The PDK used here is IHP SG13G2 with a modified .lib file: the timing, capacitance and power values were changed, while the .lef, .gds and wire RC files are unchanged. All results below are for the modified .lib, and differ from what the original PDK gives.

--- config.mk ---
export PLATFORM = ihp-sg13g2
export DESIGN_NAME = hdlc_rx_monitor
export DESIGN_NICKNAME = d
export VERILOG_FILES = /design/src/rtl/hdlc_rx_monitor.sv
export SDC_FILE = /design/constraint.sdc
export NUM_CORES = 1
export LEC_CHECK = 0
export BUFFER_PORTS_ARGS = -buffer_cell sg13g2_buf_2
export CORE_UTILIZATION = 48
export DETAILED_ROUTE_END_ITERATION = 8
export LIB_FILES = /design/modified/sg13g2_stdcell_typ_1p20V_25C.lib
export PLACE_DENSITY = 0.89
export SLEW_MARGIN = 20
export SYNTH_ARGS = -nofsm -noshare
export SYNTH_HDL_FRONTEND = slang
export SYNTH_SLANG_ARGS = --single-unit
--- constraint.sdc ---
create_clock -name Clk -period 1.69 [get_ports Clk]
set_clock_uncertainty 0.15 [all_clocks]
set_input_delay 0.338 -clock Clk [delete_from_list [all_inputs] [get_ports Clk]]
set_output_delay 0.338 -clock Clk [all_outputs]
set_load 0.02 [all_outputs]
--- src/rtl/hdlc_rx_monitor.sv ---
// HDLC Rx protocol monitor: checks flag detection, spurious flags and abort reporting,
// counting violations in saturating counters. Optional first-error capture: HDLC_MON_FIRST_ERR_EN.
module hdlc_rx_monitor #(
  parameter int FLAG_LATENCY = 2,
  parameter int CNT_WIDTH    = 8,
  parameter int TS_WIDTH     = 16
) (
  input  logic                 Clk,
  input  logic                 Rst,
  input  logic                 En,
  input  logic                 Clr,
  input  logic                 Rx,
  input  logic                 Rx_FlagDetect,
  input  logic                 Rx_ValidFrame,
  input  logic                 Rx_AbortDetect,
  input  logic                 Rx_AbortSignal,
  output logic [CNT_WIDTH-1:0] ErrFlagMiss,
  output logic [CNT_WIDTH-1:0] ErrFlagSpur,
  output logic [CNT_WIDTH-1:0] ErrAbort,
  output logic [CNT_WIDTH-1:0] ErrTotal,
  output logic                 ErrPulse,
  output logic                 FirstErrValid,
  output logic [1:0]           FirstErrCode,
  output logic [TS_WIDTH-1:0]  FirstErrTime
);

  localparam logic [7:0]           FLAG_PAT = 8'b0111_1110;
  localparam logic [3:0]           FILL_MAX = 4'd8;
  localparam logic [CNT_WIDTH-1:0] CNT_MAX  = '1;

  function automatic logic [CNT_WIDTH-1:0] sat_add(input logic [CNT_WIDTH-1:0] a,
                                                   input logic [1:0]           b);
    logic [CNT_WIDTH:0] s;
    s = {1'b0, a} + {{(CNT_WIDTH-1){1'b0}}, b};
    return s[CNT_WIDTH] ? CNT_MAX : s[CNT_WIDTH-1:0];
  endfunction

  logic [7:0]              r_shreg;
  logic [3:0]              r_fill;
  logic [FLAG_LATENCY-1:0] r_flag_p;
  logic                    r_abort_due;

  logic [7:0]              w_shreg_next;
  logic [3:0]              w_fill_next;
  logic [FLAG_LATENCY-1:0] w_flag_p_next;
  logic                    w_flag_seen;
  logic                    w_flag_due;
  logic                    w_armed;
  logic                    w_miss;
  logic                    w_spur;
  logic                    w_abrt;
  logic [1:0]              w_nviol;

  // Flag is recognised on the cycle its final 0 is on Rx, using the post-shift view.
  always_comb begin
    w_shreg_next  = {r_shreg[6:0], Rx};
    w_fill_next   = (r_fill == FILL_MAX) ? FILL_MAX : r_fill + 4'd1;
    w_flag_seen   = En && (w_shreg_next == FLAG_PAT) && (w_fill_next == FILL_MAX);
    w_flag_p_next = r_flag_p << 1;
    w_flag_p_next[0] = w_flag_seen;
  end

  assign w_flag_due = r_flag_p[FLAG_LATENCY-1];
  assign w_armed    = (r_fill == FILL_MAX);

  assign w_miss  = En & w_flag_due & ~Rx_FlagDetect;
  assign w_spur  = En & Rx_FlagDetect & ~w_flag_due & w_armed;
  assign w_abrt  = En & r_abort_due & ~Rx_AbortSignal;
  assign w_nviol = {1'b0, w_miss} + {1'b0, w_spur} + {1'b0, w_abrt};

  // Stage: sampling and due-check pipelines; disabling flushes everything so re-arming
  // always needs eight fresh samples.
  always_ff @(posedge Clk or posedge Rst) begin
    if (Rst) begin
      r_shreg     <= '0;
      r_fill      <= '0;
      r_flag_p    <= '0;
      r_abort_due <= 1'b0;
    end else if (!En) begin
      r_shreg     <= '0;
      r_fill      <= '0;
      r_flag_p    <= '0;
      r_abort_due <= 1'b0;
    end else begin
      r_shreg     <= w_shreg_next;
      r_fill      <= w_fill_next;
      r_flag_p    <= w_flag_p_next;
      r_abort_due <= Rx_AbortDetect & Rx_ValidFrame;
    end
  end

  logic [CNT_WIDTH-1:0] r_miss_cnt;
  logic [CNT_WIDTH-1:0] r_spur_cnt;
  logic [CNT_WIDTH-1:0] r_abrt_cnt;
  logic [CNT_WIDTH-1:0] r_tot_cnt;
  logic                 r_pulse;

  // Stage: violation counters; Clr wins over a same-cycle increment.
  always_ff @(posedge Clk or posedge Rst) begin
    if (Rst) begin
      r_miss_cnt <= '0;
      r_spur_cnt <= '0;
      r_abrt_cnt <= '0;
      r_tot_cnt  <= '0;
      r_pulse    <= 1'b0;
    end else begin
      r_pulse <= w_miss | w_spur | w_abrt;
      if (Clr) begin
        r_miss_cnt <= '0;
        r_spur_cnt <= '0;
        r_abrt_cnt <= '0;
        r_tot_cnt  <= '0;
      end else begin
        r_miss_cnt <= sat_add(r_miss_cnt, {1'b0, w_miss});
        r_spur_cnt <= sat_add(r_spur_cnt, {1'b0, w_spur});
        r_abrt_cnt <= sat_add(r_abrt_cnt, {1'b0, w_abrt});
        r_tot_cnt  <= sat_add(r_tot_cnt, w_nviol);
      end
    end
  end

  assign ErrFlagMiss = r_miss_cnt;
  assign ErrFlagSpur = r_spur_cnt;
  assign ErrAbort    = r_abrt_cnt;
  assign ErrTotal    = r_tot_cnt;
  assign ErrPulse    = r_pulse;

`ifdef HDLC_MON_FIRST_ERR_EN
  logic [TS_WIDTH-1:0] r_ts;
  logic                r_fe_valid;
  logic [1:0]          r_fe_code;
  logic [TS_WIDTH-1:0] r_fe_time;

  // Stage: first-error capture; abort outranks spurious, which outranks miss.
  always_ff @(posedge Clk or posedge Rst) begin
    if (Rst) begin
      r_ts       <= '0;
      r_fe_valid <= 1'b0;
      r_fe_code  <= 2'b00;
      r_fe_time  <= '0;
    end else begin
      r_ts <= r_ts + TS_WIDTH'(1);
      if (Clr) begin
        r_fe_valid <= 1'b0;
        r_fe_code  <= 2'b00;
        r_fe_time  <= '0;
      end else if (!r_fe_valid && (w_nviol != 2'd0)) begin
        r_fe_valid <= 1'b1;
        r_fe_time  <= r_ts;
        r_fe_code  <= w_abrt ? 2'b11 : (w_spur ? 2'b10 : 2'b01);
      end
    end
  end

  assign FirstErrValid = r_fe_valid;
  assign FirstErrCode  = r_fe_code;
  assign FirstErrTime  = r_fe_time;
`else
  assign FirstErrValid = 1'b0;
  assign FirstErrCode  = 2'b00;
  assign FirstErrTime  = '0;
`endif

endmodule

--- ihp-sg13g2_excerpts/config.mk ---
# Excerpt of ihp-sg13g2/config.mk
# A value set with ?= is a default, which the design's own settings replace.
export DONT_USE_CELLS += \
sg13g2_lgcp_1 \
sg13g2_sighold \
sg13g2_slgcp_1 \
sg13g2_dfrbp_2
export IO_PLACER_V ?= Metal2
export IO_PLACER_H ?= Metal3
export MIN_ROUTING_LAYER    ?= Metal2
export MAX_ROUTING_LAYER    ?= Metal5
--- ihp-sg13g2_excerpts/tech.lef ---
# Excerpt of ihp-sg13g2/lef/sg13g2_tech.lef
LAYER Metal2
  TYPE ROUTING ;
  DIRECTION VERTICAL ;
  PITCH 0.48 ;
  WIDTH 0.20 ;
END Metal2
LAYER Metal3
  TYPE ROUTING ;
  DIRECTION HORIZONTAL ;
  PITCH 0.42 ;
  WIDTH 0.20 ;
END Metal3
LAYER Metal4
  TYPE ROUTING ;
  DIRECTION VERTICAL ;
  PITCH 0.48 ;
  WIDTH 0.20 ;
END Metal4
LAYER Metal5
  TYPE ROUTING ;
  DIRECTION HORIZONTAL ;
  PITCH 0.42 ;
  WIDTH 0.20 ;
END Metal5
# Excerpt of ihp-sg13g2/lef/sg13g2_stdcell.lef
SITE CoreSite
  CLASS CORE ;
  SIZE 0.48 BY 3.78 ;
END CoreSite
--- ihp-sg13g2_excerpts/setRC.tcl ---
# Excerpt of ihp-sg13g2/setRC.tcl
# Resistance in kohm and capacitance in pF, per um of wire. Final timing uses extracted values instead.
set_layer_rc -layer Metal2 -resistance 2.53519E-03 -capacitance 1.69121E-04
set_layer_rc -layer Metal3 -resistance 1.54329E-03 -capacitance 1.82832E-04
set_layer_rc -layer Metal4 -resistance 6.31424E-04 -capacitance 1.66454E-04
set_layer_rc -layer Metal5 -resistance 6.84051E-04 -capacitance 8.57431E-05
set_wire_rc -signal -resistance 2.07259E-03 -capacitance 1.73072E-04
set_wire_rc -clock -resistance 2.48603E-03 -capacitance 1.44812E-04
--- ihp-sg13g2_excerpts/modified/cells.lib ---
/* modified .lib: these are not the original PDK's values */
/* An excerpt, not the whole library; the values are the modified ones that the flow read. Cells:
   for some kinds of gate, the type with the most instances after synthesis (run 1). It also covers
   part of the worst setup path after synthesis (run 1). Some of that path's arcs have their delay
   table, with only the index points near the path's slews and loads. Further tables are examples,
   with their first few index points only. Other cells, attributes and tables are omitted. */
/* /design/modified/sg13g2_stdcell_typ_1p20V_25C.lib (modified) */
library (sg13g2_stdcell_typ_1p20V_25C) {
  delay_model : table_lookup;
  capacitive_load_unit (1,pf);
  leakage_power_unit : "1pW";
  time_unit : "1ns";
  voltage_unit : "1V";
  nom_voltage : 1.2;
  power_lut_template (POWER_7x7ds1) {
    variable_1 : input_transition_time;
    variable_2 : total_output_net_capacitance;
  }
  lu_table_template (TIMING_DELAY_7x7ds1) {
    variable_1 : input_net_transition;
    variable_2 : total_output_net_capacitance;
  }
  power_lut_template (passive_POWER_7x1ds1) {
    variable_1 : input_transition_time;
  }
  cell (sg13g2_a21oi_1) {
    area : 9.072;
    cell_leakage_power : 96.1607;
    pin (Y) {
      direction : "output";
      function : "!((A1*A2)+B1)";
      timing () {
        related_pin : "A1";
        timing_sense : negative_unate;
        timing_type : combinational;
        cell_rise (TIMING_DELAY_7x7ds1) {
          index_1 ("0.0186, 0.0966, 0.174");
          index_2 ("0.001, 0.0234");
          values ( \
            "0.0356518, 0.135814", \
            "0.0552123, 0.160483", \
            "0.0659198, 0.181224" \
          );
        }
      }
      internal_power () {
        related_pin : "B1";
        rise_power (POWER_7x7ds1) {
          index_1 ("0.0186, 0.0966, 0.174");
          index_2 ("0.001, 0.0234");
          values ( \
            "0.00310874, 0.003729", \
            "0.00302634, 0.00338401", \
            "0.00323981, 0.0032779" \
          );
        }
      }
    }
    pin (A1) {
      direction : "input";
      capacitance : 0.00277281;
      rise_capacitance : 0.00274705;
      fall_capacitance : 0.00279857;
    }
    pin (A2) {
      direction : "input";
      capacitance : 0.00280553;
      rise_capacitance : 0.00284815;
      fall_capacitance : 0.00276291;
    }
    pin (B1) {
      direction : "input";
      capacitance : 0.00264803;
      rise_capacitance : 0.0027129;
      fall_capacitance : 0.00258317;
    }
  }
  cell (sg13g2_and2_1) {
    area : 9.072;
    cell_leakage_power : 165.132;
    pin (X) {
      direction : "output";
      function : "(A*B)";
    }
    pin (A) {
      direction : "input";
      capacitance : 0.00221203;
      rise_capacitance : 0.0022136;
      fall_capacitance : 0.00221044;
    }
    pin (B) {
      direction : "input";
      capacitance : 0.00220642;
      rise_capacitance : 0.00225286;
      fall_capacitance : 0.00215998;
    }
  }
  cell (sg13g2_and4_1) {
    area : 14.5152;
    pin (X) {
      direction : "output";
      function : "(A*B*C*D)";
      timing () {
        related_pin : "D";
        timing_sense : positive_unate;
        timing_type : combinational;
        cell_rise (TIMING_DELAY_7x7ds1) {
          index_1 ("0.0966, 0.174, 0.3294");
          index_2 ("0.001, 0.0234");
          values ( \
            "0.142476, 0.213221", \
            "0.159925, 0.231559", \
            "0.186751, 0.260689" \
          );
        }
      }
    }
    pin (A) {
      direction : "input";
      capacitance : 0.0020617;
      rise_capacitance : 0.00205007;
      fall_capacitance : 0.00207333;
    }
    pin (B) {
      direction : "input";
      capacitance : 0.00217134;
      rise_capacitance : 0.00220133;
      fall_capacitance : 0.00214134;
    }
    pin (C) {
      direction : "input";
      capacitance : 0.00216734;
      rise_capacitance : 0.00220542;
      fall_capacitance : 0.00212925;
    }
    pin (D) {
      direction : "input";
      capacitance : 0.00217426;
      rise_capacitance : 0.00222056;
      fall_capacitance : 0.00212795;
    }
  }
  cell (sg13g2_buf_1) {
    area : 7.2576;
    cell_leakage_power : 83.8409;
    pin (X) {
      direction : "output";
      function : "A";
      internal_power () {
        related_pin : "A";
        rise_power (POWER_7x7ds1) {
          index_1 ("0.0186, 0.0966");
          index_2 ("0.001, 0.0234");
          values ( \
            "0.00834305, 0.00894165", \
            "0.00794685, 0.0084375" \
          );
        }
      }
    }
    pin (A) {
      direction : "input";
      capacitance : 0.00221812;
      rise_capacitance : 0.00224688;
      fall_capacitance : 0.00218937;
    }
  }
  cell (sg13g2_buf_2) {
    area : 9.072;
    pin (X) {
      direction : "output";
      function : "A";
      timing () {
        related_pin : "A";
        timing_sense : positive_unate;
        timing_type : combinational;
        cell_rise (TIMING_DELAY_7x7ds1) {
          index_1 ("0.0186, 0.0966, 0.174");
          index_2 ("0.001, 0.0468, 0.078");
          values ( \
            "0.0493401, 0.111058, 0.149571", \
            "0.0822874, 0.144956, 0.183427", \
            "0.103605, 0.167578, 0.206107" \
          );
        }
      }
    }
    pin (A) {
      direction : "input";
      capacitance : 0.00256687;
      rise_capacitance : 0.00260974;
      fall_capacitance : 0.00252401;
    }
  }
  cell (sg13g2_dfrbpq_1) {
    area : 48.9888;
    cell_leakage_power : 699.407;
    pin (Q) {
      direction : "output";
      function : "IQ";
      timing () {
        related_pin : "CLK";
        timing_sense : non_unate;
        timing_type : rising_edge;
        cell_rise (TIMING_DELAY_7x7ds1) {
          index_1 ("0.0186, 0.0966");
          index_2 ("0.001, 0.0234");
          values ( \
            "0.134428, 0.190538", \
            "0.166739, 0.223344" \
          );
        }
      }
    }
    pin (CLK) {
      direction : "input";
      capacitance : 0.00326822;
      rise_capacitance : 0.00350383;
      fall_capacitance : 0.00299334;
      internal_power () {
        rise_power (passive_POWER_7x1ds1) {
          index_1 ("0.0186, 0.0966, 0.174");
          values ( \
            "0.0163493, 0.0157775, 0.0158166" \
          );
        }
      }
    }
    pin (D) {
      direction : "input";
      capacitance : 0.00167515;
      rise_capacitance : 0.00166325;
      fall_capacitance : 0.00168707;
    }
    pin (RESET_B) {
      direction : "input";
      capacitance : 0.00600226;
      rise_capacitance : 0.00601398;
      fall_capacitance : 0.00599249;
    }
    ff (IQ,IQN) {
      clear : "RESET_B'";
      clocked_on : "CLK";
      next_state : "D";
    }
  }
  cell (sg13g2_inv_1) {
    area : 5.4432;
    cell_leakage_power : 46.6224;
    pin (Y) {
      direction : "output";
      function : "!(A)";
      timing () {
        related_pin : "A";
        timing_sense : negative_unate;
        timing_type : combinational;
        cell_rise (TIMING_DELAY_7x7ds1) {
          index_1 ("0.0186, 0.0966, 0.174");
          index_2 ("0.001, 0.0234");
          values ( \
            "0.0226212, 0.0933866", \
            "0.0438167, 0.140117", \
            "0.0544052, 0.177133" \
          );
        }
      }
    }
    pin (A) {
      direction : "input";
      capacitance : 0.00286745;
      rise_capacitance : 0.0029192;
      fall_capacitance : 0.00281571;
    }
  }
  cell (sg13g2_mux2_1) {
    area : 18.144;
    cell_leakage_power : 226.632;
    pin (X) {
      direction : "output";
      function : "(!S*A0)+(S*A1)";
      timing () {
        related_pin : "A0";
        timing_sense : positive_unate;
        timing_type : combinational;
        cell_rise (TIMING_DELAY_7x7ds1) {
          index_1 ("0.0186, 0.0966, 0.174");
          index_2 ("0.001, 0.0234, 0.039");
          values ( \
            "0.0925374, 0.175255, 0.227248", \
            "0.134134, 0.217242, 0.269348", \
            "0.162441, 0.246594, 0.298868" \
          );
        }
      }
    }
    pin (A0) {
      direction : "input";
      capacitance : 0.0030308;
      rise_capacitance : 0.00307708;
      fall_capacitance : 0.00298451;
    }
    pin (A1) {
      direction : "input";
      capacitance : 0.00314422;
      rise_capacitance : 0.00319032;
      fall_capacitance : 0.00309813;
    }
    pin (S) {
      direction : "input";
      capacitance : 0.00550484;
      rise_capacitance : 0.00555528;
      fall_capacitance : 0.00545439;
    }
  }
  cell (sg13g2_nand2_1) {
    area : 7.2576;
    cell_leakage_power : 111.306;
    pin (Y) {
      direction : "output";
      function : "!(A*B)";
      timing () {
        related_pin : "A";
        timing_sense : negative_unate;
        timing_type : combinational;
        cell_fall (TIMING_DELAY_7x7ds1) {
          index_1 ("0.0186, 0.0966");
          index_2 ("0.001, 0.0234");
          values ( \
            "0.021406, 0.0881408", \
            "0.0375812, 0.117575" \
          );
        }
      }
    }
    pin (A) {
      direction : "input";
      capacitance : 0.00277049;
      rise_capacitance : 0.00281053;
      fall_capacitance : 0.00273045;
    }
    pin (B) {
      direction : "input";
      capacitance : 0.002859;
      rise_capacitance : 0.00297219;
      fall_capacitance : 0.00274579;
    }
  }
  cell (sg13g2_nand3_1) {
    area : 9.072;
    pin (Y) {
      direction : "output";
      function : "!(A*B*C)";
      timing () {
        related_pin : "C";
        timing_sense : negative_unate;
        timing_type : combinational;
        cell_fall (TIMING_DELAY_7x7ds1) {
          index_1 ("0.0186, 0.0966");
          index_2 ("0.001, 0.0234, 0.039");
          values ( \
            "0.0405773, 0.136684, 0.202665", \
            "0.058854, 0.158872, 0.225206" \
          );
        }
      }
    }
    pin (A) {
      direction : "input";
      capacitance : 0.00276458;
      rise_capacitance : 0.00279911;
      fall_capacitance : 0.00273005;
    }
    pin (B) {
      direction : "input";
      capacitance : 0.00288911;
      rise_capacitance : 0.00299031;
      fall_capacitance : 0.00278791;
    }
    pin (C) {
      direction : "input";
      capacitance : 0.00286;
      rise_capacitance : 0.00297624;
      fall_capacitance : 0.00274377;
    }
  }
  cell (sg13g2_nor2_1) {
    area : 7.2576;
    cell_leakage_power : 63.8511;
    pin (Y) {
      direction : "output";
      function : "!(A+B)";
    }
    pin (A) {
      direction : "input";
      capacitance : 0.00328393;
      rise_capacitance : 0.00325315;
      fall_capacitance : 0.00331471;
    }
    pin (B) {
      direction : "input";
      capacitance : 0.00315258;
      rise_capacitance : 0.00323219;
      fall_capacitance : 0.00307297;
    }
  }
  cell (sg13g2_nor3_1) {
    area : 9.072;
    pin (Y) {
      direction : "output";
      function : "!(A+B+C)";
      timing () {
        related_pin : "B";
        timing_sense : negative_unate;
        timing_type : combinational;
        cell_rise (TIMING_DELAY_7x7ds1) {
          index_1 ("0.0186, 0.0966");
          index_2 ("0.001, 0.0234");
          values ( \
            "0.0606295, 0.22964", \
            "0.0820105, 0.25406" \
          );
        }
      }
    }
    pin (A) {
      direction : "input";
      capacitance : 0.00325186;
      rise_capacitance : 0.00320774;
      fall_capacitance : 0.00329597;
    }
    pin (B) {
      direction : "input";
      capacitance : 0.00326404;
      rise_capacitance : 0.00325366;
      fall_capacitance : 0.00327443;
    }
    pin (C) {
      direction : "input";
      capacitance : 0.00313066;
      rise_capacitance : 0.00321427;
      fall_capacitance : 0.00304705;
    }
  }
  cell (sg13g2_o21ai_1) {
    area : 9.072;
    cell_leakage_power : 105.111;
    pin (Y) {
      direction : "output";
      function : "!((A1+A2)*B1)";
      timing () {
        related_pin : "A1";
        timing_sense : negative_unate;
        timing_type : combinational;
        cell_rise (TIMING_DELAY_7x7ds1) {
          index_1 ("0.0186, 0.0966");
          index_2 ("0.001, 0.0234");
          values ( \
            "0.0494627, 0.165484", \
            "0.0705577, 0.189464" \
          );
        }
      }
    }
    pin (A1) {
      direction : "input";
      capacitance : 0.00330412;
      rise_capacitance : 0.0033949;
      fall_capacitance : 0.00321334;
    }
    pin (A2) {
      direction : "input";
      capacitance : 0.00327379;
      rise_capacitance : 0.00345699;
      fall_capacitance : 0.00309059;
    }
    pin (B1) {
      direction : "input";
      capacitance : 0.00314544;
      rise_capacitance : 0.00323363;
      fall_capacitance : 0.00305725;
    }
  }
  cell (sg13g2_or2_1) {
    area : 9.072;
    cell_leakage_power : 91.916;
    pin (X) {
      direction : "output";
      function : "(A+B)";
      timing () {
        related_pin : "A";
        timing_sense : positive_unate;
        timing_type : combinational;
        cell_rise (TIMING_DELAY_7x7ds1) {
          index_1 ("0.0186, 0.0966");
          index_2 ("0.001, 0.0234");
          values ( \
            "0.069331, 0.150479", \
            "0.115042, 0.196834" \
          );
        }
      }
    }
    pin (A) {
      direction : "input";
      capacitance : 0.00219719;
      rise_capacitance : 0.00218878;
      fall_capacitance : 0.00220559;
    }
    pin (B) {
      direction : "input";
      capacitance : 0.00204444;
      rise_capacitance : 0.00209057;
      fall_capacitance : 0.00199829;
    }
  }
  cell (sg13g2_tielo) {
    area : 7.2576;
    cell_leakage_power : 65.9467;
    pin (L_LO) {
      direction : "output";
      function : "0";
    }
  }
  cell (sg13g2_xor2_1) {
    area : 14.5152;
    cell_leakage_power : 188.513;
    pin (X) {
      direction : "output";
      function : "(A^B)";
      timing () {
        related_pin : "A";
        timing_sense : non_unate;
        timing_type : combinational;
        cell_rise (TIMING_DELAY_7x7ds1) {
          index_1 ("0.0186, 0.0966");
          index_2 ("0.001, 0.0234, 0.039");
          values ( \
            "0.0569644, 0.184947, 0.272602", \
            "0.0847194, 0.217054, 0.304994" \
          );
        }
      }
    }
    pin (A) {
      direction : "input";
      capacitance : 0.00448131;
      rise_capacitance : 0.00453465;
      fall_capacitance : 0.00442797;
    }
    pin (B) {
      direction : "input";
      capacitance : 0.00400578;
      rise_capacitance : 0.00406908;
      fall_capacitance : 0.00394247;
    }
  }
}
(results with the modified .lib)
-- Cells and area after synthesis (run 1), for the excerpt's cell types
- cells by type (library cell ; number ; area (µm²)):
    dfrbpq_1 ; 47 ; 2302.5
    a21oi_1 ; 31 ; 281.2
    buf_1 ; 27 ; 196.0
    nand2_1 ; 15 ; 108.9
    and2_1 ; 14 ; 127.0
    nand3_1 ; 14 ; 127.0
    nor2_1 ; 12 ; 87.1
    inv_1 ; 10 ; 54.4
    nor3_1 ; 9 ; 81.6
    xor2_1 ; 8 ; 116.1
    and4_1 ; 6 ; 87.1
    o21ai_1 ; 4 ; 36.3
    mux2_1 ; 3 ; 54.4
    or2_1 ; 2 ; 18.1
    buf_2 ; 1 ; 9.1
    tielo ; 1 ; 7.3
    types not in the excerpt (13) ; 44 ; 504.4
    total ; 248 ; 4198.5

-- Slew, load and delay along the worst setup path after synthesis (run 1)
No wires, ideal clock.
- kind: input port to flip-flop
- arrival at the input port: 0.3380 ns
- arc by arc (library cell ; arc ; edges ; slew at the input (ns) ; fanout ; load capacitance (pF) ; cell delay (ns) ; output arrival (ns)):
    buf_2 ; A to X ; rise to rise ; 0.0000 ; 8 ; 0.0194 ; 0.0662 ; 0.4042
    nand2_1 ; A to Y ; rise to fall ; 0.0441 ; 2 ; 0.0053 ; 0.0402 ; 0.4444
    nor3_1 ; B to Y ; fall to rise ; 0.0365 ; 4 ; 0.0118 ; 0.1474 ; 0.5918
    and4_1 ; D to X ; rise to rise ; 0.1572 ; 4 ; 0.0113 ; 0.1889 ; 0.7807
    nand3_1 ; C to Y ; rise to fall ; 0.0607 ; 6 ; 0.0168 ; 0.1197 ; 0.9004
    a21oi_1 ; A1 to Y ; fall to rise ; 0.1192 ; 1 ; 0.0017 ; 0.0616 ; 0.9619
- data arrival time: 0.9619 ns
- required time: 1.4350 ns
- setup slack: 0.4731 ns

(results with the modified .lib)
==> impl_metrics.tcl, run 1 <==
set metrics [dict create \
    antenna_found_initial 0 \
    clkSlewWorstSetupHoldPaths_ns 0.04 \
    status "complete, no violations" \
    p_leak_nw 282 \
    numCtsBuffers 9 \
    cts_setup_buffers 0 \
    r2r_slack_ns 0.46 \
    finalWorstSetupSlack_ns 0.464 \
    clock.fmax_ghz 0.815 \
    synth_cell_types 29 \
    dr.pass1.iters 4 \
    initial_core_util_pct 49.7 \
    ys_ff_latch 47 \
    critical_path_class "register to register" \
    cts_sinks 47 \
    ios 61 \
    grt_use_total_pct 6.32 \
    fin_area_mm2 0.00478 \
    synth-simple-area-share_pct 23.0 \
    dp_hpwl_um 5850 \
    yosysSeqAreaShare_pct 54.8 \
    synthMuxAreaShare_pct 1.30 \
    cts_tree "done" \
    syn_inst 248 \
    hold_slack_ns 0.0859 \
    synth_area_mm2 0.00420 \
    nets 317 \
    routed_wl_um 7330 \
    hp-start "r_shreg[2]" \
    drtIter0Drc 55 \
    fin_crit_sh_pct 72.6 \
    setup_viol_count_final 0 \
    worstSkewPairLatency_ns 0.20 \
    root_buffer "buf_4" \
    area_growth_pct 13.7 \
    cts.path.max_buffers 2 \
    tns_ns 0 \
    overflow 0 \
    viasPerCell 5.78 \
    ys_warn_count 1 \
    die_width_um 129 \
    required_ns 1.63 \
    holdBufCountCts 0 \
    crit_arrival_ns 1.17 \
    drc 0 \
    nWellTaps 0 \
    grt_start_max_net_pins 9 \
    powerDensity_mw_per_mm2 610 \
    syn_area_per_cell_um2 16.9 \
    synth_xor_area_share_pct 4.49 \
    rsz0062_at_grt "false" \
    post_cts_resized 0 \
    crit_fanout 6 \
    die-area_mm2 0.0165 \
    grt_pass1_wl_um 11500 \
    r2r.worst_path.cells 4 \
    synth_compound_area_share_pct 9.98 \
    hp-class "register to register" \
    r2r-start "r_fill[3]" \
    cap_violations 0 \
    synth_comb_area_leader "simple AND/OR/NAND/NOR gates" \
    hold_viol_final 0 \
    dieHeight_um 129 \
    core_mm2 0.00845 \
    detail-route-antenna-nets 0 \
    place_ws_ns 0.302 \
    grt_pass1_vias 1817 \
    portBuffers 41 \
    ir_worst_vdd_mv 5.86 \
    dpl-instance-area_mm2 0.00463 \
    diodes 0 \
    htree_num_levels 3 \
    r2r_end "ErrFlagSpur[6]" \
    cp-end-kind "register" \
    drive_gt1_share_pct 17.9 \
    slew_violations 0 \
    wl_per_cell_um 23.9 \
    slew_headroom_pct 91.7 \
    cp-start-kind "register" \
    worst_slew_pin_slew_ns 0.208 \
    rows 24 \
    vias 1773 \
    p_total_mw 2.91 \
    post-route-min-period_ns 1.23 \
    min_to "r_flag_p[0]" \
    gp_congestion 0.513 \
    drv_fanout 0 \
    hold_depth 2 \
]
## synthesized netlist by cell type (all sizes together)
cell type / n / share of area [%]
inv: 10 / 1.3
nor2b: 10 / 2.2
nand3: 14 / 3.0
o21ai: 4 / 0.86
and2: 14 / 3.0
nand3b: 1 / 0.30
nor2: 13 / 2.3
a221oi: 1 / 0.35
nor4: 2 / 0.52
or4: 1 / 0.35
a21oi: 31 / 6.7
and3: 4 / 1.2
and4: 6 / 2.1
mux2: 3 / 1.3
xnor2: 5 / 1.7
nand2: 15 / 2.6
nor3: 9 / 1.9
or2: 2 / 0.43
a22oi: 1 / 0.26
tielo: 1 / 0.17
xor2: 8 / 2.8
nand4: 9 / 2.3
buf: 28 / 4.9
dfrbpq: 47 / 55
a21o: 6 / 1.8
nand2b: 3 / 0.65
## worst max-delay path by stage
| stage | from | endpoint | slack, ns | depth (start not counted) |
|---|---|---|---|---|
| 2_1_floorplan | En | ErrFlagMiss[0] | 0.47 | 6 |
| 3_3_place_gp | Rx_FlagDetect | ErrFlagMiss[2] | 0.35 | 6 |
| 3_5_place_dp | Rx_FlagDetect | ErrFlagMiss[1] | 0.30 | 6 |
| 4_1_cts | r_fill[3] | ErrFlagSpur[6] | 0.46 | 4 |
| 5_1_grt | r_fill[3] | ErrTotal[3] | 0.37 | 6 |
| 6_report | r_fill[3] | ErrFlagSpur[6] | 0.46 | 4 |
## sequential cells by signal, indices dropped and copies added (netlist names)
| name | count |
|---|---|
| r_shreg | 7 |
| r_abort_due | 1 |
| r_fill | 4 |
| ErrAbort | 8 |
| ErrFlagMiss | 8 |
| r_flag_p | 2 |
| ErrFlagSpur | 8 |
| ErrPulse | 1 |
| ErrTotal | 8 |
## power by group
part | internal, mW | switching (mW) | total (mW)
registers | 2.24 | 0.00848 | 2.25
clock network | 0.318 | 0.252 | 0.570
logic | 0.0325 | 0.0594 | 0.0920
## metal layers
layer	routed length, um	GRT usage (%)
Metal5	0	0
Metal4	123	0.173
Metal3	3100	9.91
Metal2	4110	15.9
## cell families after synthesis
| family | Yosys count |
|---|---|
| AOI/OAI and AO/OA | 43 |
| xor gates and xnor gates | 13 |
| buffers and inverters | 38 |
| DFF | 47 |
| muxes | 3 |
| other | 1 |
| and+or+nand+nor | 103 |
## cells in the final DEF, fill, tap and decap left out
master,count
nand4_1,9
buf_2,42
o21ai_1,4
buf_1,17
nor3_1,9
nor2b_1,9
nor2b_2,1
and3_1,4
nand2b_1,3
and4_1,6
nand2_1,15
nor2_2,1
a22oi_1,1
mux2_1,3
and2_1,14
dfrbpq_1,47
a21o_1,6
xor2_1,8
or2_1,2
or4_1,1
nor2_1,12
inv_2,1
nand3_1,14
xnor2_1,5
a21oi_1,31
a221oi_1,1
nor4_1,2
tielo,19
inv_1,9
nand3b_1,1
buf_4,10
## final cells by class
cell class,count,area (um2)
Tie cell,19,138
Clock buffer,10,145
Timing Repair Buffer,59,504
Fill cell,467,3670
Multi-Input combinational cell,162,1630
Sequential cell,47,2300
Inverter,10,56.2
## through the flow
step	cells	utilization, %
2_1_floorplan	266	-
3_3_place_gp	297	54.8
3_5_place_dp	297	54.8
4_1_cts	307	56.5
5_1_grt	307	56.5
6_report	307	56.5
## worst max-delay path: stages, from the launching register on
cell,delay (ns)
dfrbpq_1,0.17
nor2b_2,0.11
nand4_1,0.19
or4_1,0.33
mux2_1,0.18
Note: power is estimated with default switching activity, not from simulation.
==> run 2, diff against run 1 <==
==> constraint.sdc (replaced) <==
create_clock -name Clk -period 1 [get_ports Clk]
set_clock_uncertainty 0.15 [all_clocks]
set_input_delay 0.2 -clock Clk [delete_from_list [all_inputs] [get_ports Clk]]
set_output_delay 0.2 -clock Clk [all_outputs]
set_load 0.02 [all_outputs]
(results with the modified .lib)
==> run 2 against run 1 <==
The flow now finishes with violations (setup timing); sequential power increased by 69%; hold slack got worse by 0.028 ns; utilization increased by 7.2 points; wire length increased by 13%; maximum frequency increased by 14%; register-to-register slack got worse by 0.54 ns; global-route usage increased by 0.70 points; die area unchanged; critical path depth increased by 1; final cell count increased by 20%; critical path type unchanged; largest power group unchanged.
==> impl_metrics.tcl, run 2 (synthesis gave the netlist of run 1 again) <==
set metrics [dict create \
    status "finished, violations left" \
    violations "setup timing" \
    required_ns 0.95 \
    grt_pass1_wl_um 12800 \
    rows 24 \
    drive_gt1_share_pct 23.2 \
    nWellTaps 0 \
    numCtsBuffers 9 \
    detail-route-antenna-nets 0 \
    critical_path_class "register to register" \
    metal3_length_um 3380 \
    crit_arrival_ns 1.03 \
    r2r.worst_path.cells 5 \
    layout_common_cells "60 x buf_1, 51 x buf_2, 41 x dfrbpq_1" \
    worstSkewPairLatency_ns 0.21 \
    grt_start_max_net_pins 9 \
    fin_crit_sh_pct 108 \
    setup_viol_count_final 11 \
    cts.path.max_buffers 2 \
    seqCellArea_mm2 0.00231 \
    post-route-min-period_ns 1.08 \
    min_to "ErrFlagSpur[2]" \
    nFillCells 430 \
    r2r_end "ErrFlagSpur[6]" \
    vias 2025 \
    initial_core_util_pct 49.7 \
    cp-end-kind "register" \
    r2r-start "r_fill[3]" \
    grt_pass1_vias 2042 \
    hold_viol_final 0 \
    dr.pass1.iters 4 \
    cts_sinks 47 \
    hp-start "Clr" \
    routed_wl_um 8290 \
    core_mm2 0.00845 \
    antenna_found_initial 0 \
    wl_per_cell_um 22.6 \
    place_ws_ns -0.0953 \
    clock.fmax_ghz 0.930 \
    wl_metal2_um 4740 \
    nets 372 \
    drv_fanout 0 \
    cp-start-kind "register" \
    ir_worst_vdd_mv 14.5 \
    multi_input_area_mm2 0.00168 \
    rsz0062_at_grt "true" \
    root_buffer "buf_4" \
    htree_num_levels 3 \
    die-area_mm2 0.0165 \
    gp_congestion 0.524 \
    p_leak_nw 243 \
    final_common_cell "buf_1" \
    die_width_um 129 \
    viasPerCell 5.52 \
    r2r_slack_ns -0.08 \
    dieHeight_um 129 \
    fin_area_mm2 0.00538 \
    cts_tree "done" \
    slew_headroom_pct 91.3 \
    worst_slew_pin_slew_ns 0.218 \
    hp-class "primary input to register" \
    crit_fanout 4 \
    slew_violations 0 \
    drc 0 \
    area_growth_pct 28.1 \
    ios 61 \
    finalWorstSetupSlack_ns -0.0753 \
    dpl-instance-area_mm2 0.00499 \
    fin_util_pct 63.7 \
    powerDensity_mw_per_mm2 943 \
    diodes 0 \
    grt_use_total_pct 7.02 \
    overflow 0 \
    hold_depth 3 \
    cap_violations 0 \
    tns_ns -0.423 \
    clkSlewWorstSetupHoldPaths_ns 0.04 \
    drtIter0Drc 146 \
    dp_hpwl_um 6440 \
    dr_wl_metal4_um 170 \
    portBuffers 41 \
    p_total_mw 5.07 \
]
run 2: cell count changes in the layout (fill, tap and decap cells not counted), sizes merged:
cell,delta
buf,+57
dlygate4sd3,+3
run 2: worst max path at each step:
stage                           endpoint     startpoint
after floorplan           ErrFlagSpur[6]      r_fill[3]
after global placement    ErrFlagSpur[5]  Rx_FlagDetect
after detailed placement     ErrAbort[3]             En
after CTS                 ErrFlagSpur[2]      r_fill[3]
after global routing      ErrFlagSpur[2]      r_fill[3]
final                     ErrFlagSpur[6]      r_fill[3]
run 2: area by class of cell:
cell class	count	share of cell area (%)
multi-input cells	162	31.3
tie cells	19	2.56
repair buffers	114	18.6
clock buffers	15	3.37
flip-flops and latches	47	43.0
inverters	10	1.15
run 2: per-stage QoR:
stage          std cells  hold WS, ns
6_report             367       0.0583
5_1_grt              367       0.0560
4_1_cts              357       0.0552
3_5_place_dp         337       0.0739
3_3_place_gp         337       0.0637
2_1_floorplan        266       0.0615
run 2: critical path, stage by stage (launching register included):
cell	delay, ns
dfrbpq_1	0.16
nor2b_2	0.10
nand4_1	0.08
buf_4	0.09
or4_1	0.22
mux2_1	0.17
run 2: what timing repair did:
item	in CTS	in global routing
endpoints found under the setup margin	14	31
endpoints found under the hold margin	3	0
setup buffers	2	10
cloned	0	0
hold buffers	3	0
gates resized for setup	3	13
pin swaps	2	9
run 2: where the power goes:
part | internal (mW) | total (mW) | switching (mW)
logic | 0.0919 | 0.210 | 0.118
clock network | 0.619 | 1.06 | 0.446
registers | 3.79 | 3.80 | 0.00784
run 2: per-layer routing:
metal | GRT usage [%] | share of wire [%] | up-vias
Metal1 | - | - | 1090
Metal2 | 18.4 | 57 | 895
Metal3 | 10.6 | 41 | 40
Metal4 | 0 | 2.0 | 0
Metal5 | 0 | 0 | -
==> run 3, diff against run 2 <==
--- a/config.mk
+++ b/config.mk
@@ -6,6 +6,7 @@
 export NUM_CORES = 1
 export LEC_CHECK = 0
 export BUFFER_PORTS_ARGS = -buffer_cell sg13g2_buf_2
+export CORE_ASPECT_RATIO = 2
 export CORE_UTILIZATION = 48
 export DETAILED_ROUTE_END_ITERATION = 8
 export LIB_FILES = /design/modified/sg13g2_stdcell_typ_1p20V_25C.lib
(results with the modified .lib)
==> run 3 against run 2 <==
The run still ends with setup timing unresolved; critical path depth fell by 1; via count rose by 3.6%; die area increased by 2.4%; hold slack got worse by 0.034 ns; global-route usage grew 0.075 points; count of clock-buffer cells in the layout decreased by 1; total power about the same; wire length up 1.3%; combinational power increased by 7%; first-iteration DRC count decreased by 8.9%; largest power group unchanged; register-to-register slack barely moved; worst setup slack improved by 0.0079 ns.
==> impl_metrics.tcl, run 3 (synthesis gave the netlist of run 1 again) <==
set metrics [dict create \
    p_switching_uw 576 \
    tns_ns -0.207 \
    crit_arrival_ns 1.02 \
    hp-start "Clr" \
    critical_path_class "register to register" \
    ir_worst_vdd_mv 9.63 \
    rsz0062_at_grt "true" \
    swShare_pct 11.3 \
    required_ns 0.95 \
    slew_violations 0 \
    post-route-min-period_ns 1.07 \
    multi_input_area_mm2 0.00172 \
    r2r-start "r_fill[3]" \
    overflow 0 \
    dr.pass1.iters 4 \
    gp_congestion 0.524 \
    setup_viol_count_final 8 \
    p_seq_share_pct 74.8 \
    wl_per_cell_um 23.1 \
    status "finished, violations left" \
    drv_fanout 0 \
    cp-start-kind "register" \
    root_buffer "buf_4" \
    die_width_um 101 \
    combPwrFrac_pct 4.4 \
    slew_headroom_pct 92.5 \
    grt_start_max_net_pins 9 \
    worstSkewPairLatency_ns 0.20 \
    routed_wl_um 8400 \
    r2r_end "ErrFlagSpur[6]" \
    hold_slack_ns 0.0240 \
    fin_util_pct 64.9 \
    numCtsBuffers 9 \
    cap_violations 0 \
    cp-end-kind "register" \
    hold_viol_final 0 \
    seqCellArea_mm2 0.00231 \
    rows 34 \
    cts_sinks 47 \
    worst_slew_pin_slew_ns 0.188 \
    cts.path.max_buffers 2 \
    initial_core_util_pct 49.7 \
    final_common_cell "buf_2" \
    clockPowerShare_pct 20.7 \
    drtIter0Drc 133 \
    antenna_found_initial 0 \
    ios 61 \
    grt_pass1_wl_um 13300 \
    grt_pass1_vias 2041 \
    nFillCells 415 \
    hold_depth 2 \
    violations "setup timing" \
    htree_num_levels 3 \
    p_int_mw 4.50 \
    clock.fmax_ghz 0.937 \
    clkSlewWorstSetupHoldPaths_ns 0.04 \
    crit_fanout 3 \
    cts_tree "done" \
    detail-route-antenna-nets 0 \
    dp_hpwl_um 6460 \
    r2r.worst_path.cells 4 \
    powerDensity_mw_per_mm2 926 \
    nets 370 \
    p_leak_nw 243 \
    hp-class "primary input to register" \
    min_to "ErrFlagSpur[7]" \
    finalWorstSetupSlack_ns -0.0674 \
    grt_use_total_pct 7.10 \
    layout_common_cells "53 x buf_2, 50 x buf_1, 44 x dfrbpq_1" \
    drc 0 \
    area_growth_pct 30.6 \
    die-area_mm2 0.0169 \
    portBuffers 41 \
    nWellTaps 0 \
    drive_gt1_share_pct 26.1 \
    fin_crit_sh_pct 107 \
    vias 2097 \
    viasPerCell 5.76 \
    dieHeight_um 167 \
    core_mm2 0.00845 \
    diodes 0 \
    r2r_slack_ns -0.07 \
]
-- run 3: timing repair --
action,4_1_cts,5_1_grt
cloned,0,0
setup buffers,4,6
hold buffers,3,0
endpoints found under the hold margin,3,0
pin swaps,11,11
resized for setup,7,16
endpoints found under the setup margin,18,24
-- run 3: area by class of cell --
type / instances / area share [%]
tie: 19 / 2.52
inverter: 10 / 1.09
multi-input combinational: 162 / 31.4
timing repair buffer: 112 / 19.7
clock buffer: 14 / 3.18
sequential: 47 / 42.1
-- run 3: how the worst max path moves through the flow --
stage	startpoint	to	cells after the start
3_5_place_dp	Rx_FlagDetect	ErrFlagSpur[6]	4
2_1_floorplan	r_fill[3]	ErrFlagSpur[6]	4
3_3_place_gp	Rx_FlagDetect	ErrFlagSpur[5]	5
6_report	r_fill[3]	ErrFlagSpur[6]	4
5_1_grt	r_fill[3]	ErrFlagSpur[6]	4
4_1_cts	ErrFlagSpur[2]	ErrFlagSpur[6]	4
-- run 3: metrics by stage --
stage / cell area, um2 / worst slack (ns) / total power [mW] / cells
floorplan: 4360 / -0.0530 / 3.97 / 266
global placement: 5060 / -0.0684 / 4.05 / 339
detailed placement: 5060 / -0.104 / 4.05 / 339
CTS: 5340 / -0.0508 / 5.08 / 359
global route: 5480 / -0.116 / 5.18 / 364
finish: 5480 / -0.0674 / 5.08 / 364
-- run 3: power groups by stage --
stage / Sequential (mW) / Combinational [mW] / Clock (mW)
2_1_floorplan: 3.85 / 0.123 / 0
3_3_place_gp: 3.85 / 0.203 / 0
3_5_place_dp: 3.85 / 0.207 / 0
4_1_cts: 3.80 / 0.218 / 1.06
5_1_grt: 3.80 / 0.243 / 1.14
6_report: 3.80 / 0.225 / 1.05
-- run 3: metal layers --
metal / up-vias / track usage [%] / wire [um]
Metal5: - / 0 / 0
Metal1: 1084 / - / -
Metal3: 73 / 8.32 / 2930
Metal2: 940 / 21.9 / 5160
Metal4: 0 / 0.144 / 312
-- run 3: worst max-delay path: stages, from the launching register on --
cell	delay (ns)
dfrbpq_1	0.16
nor2b_2	0.10
nand4_1	0.09
or4_1	0.29
mux2_1	0.18
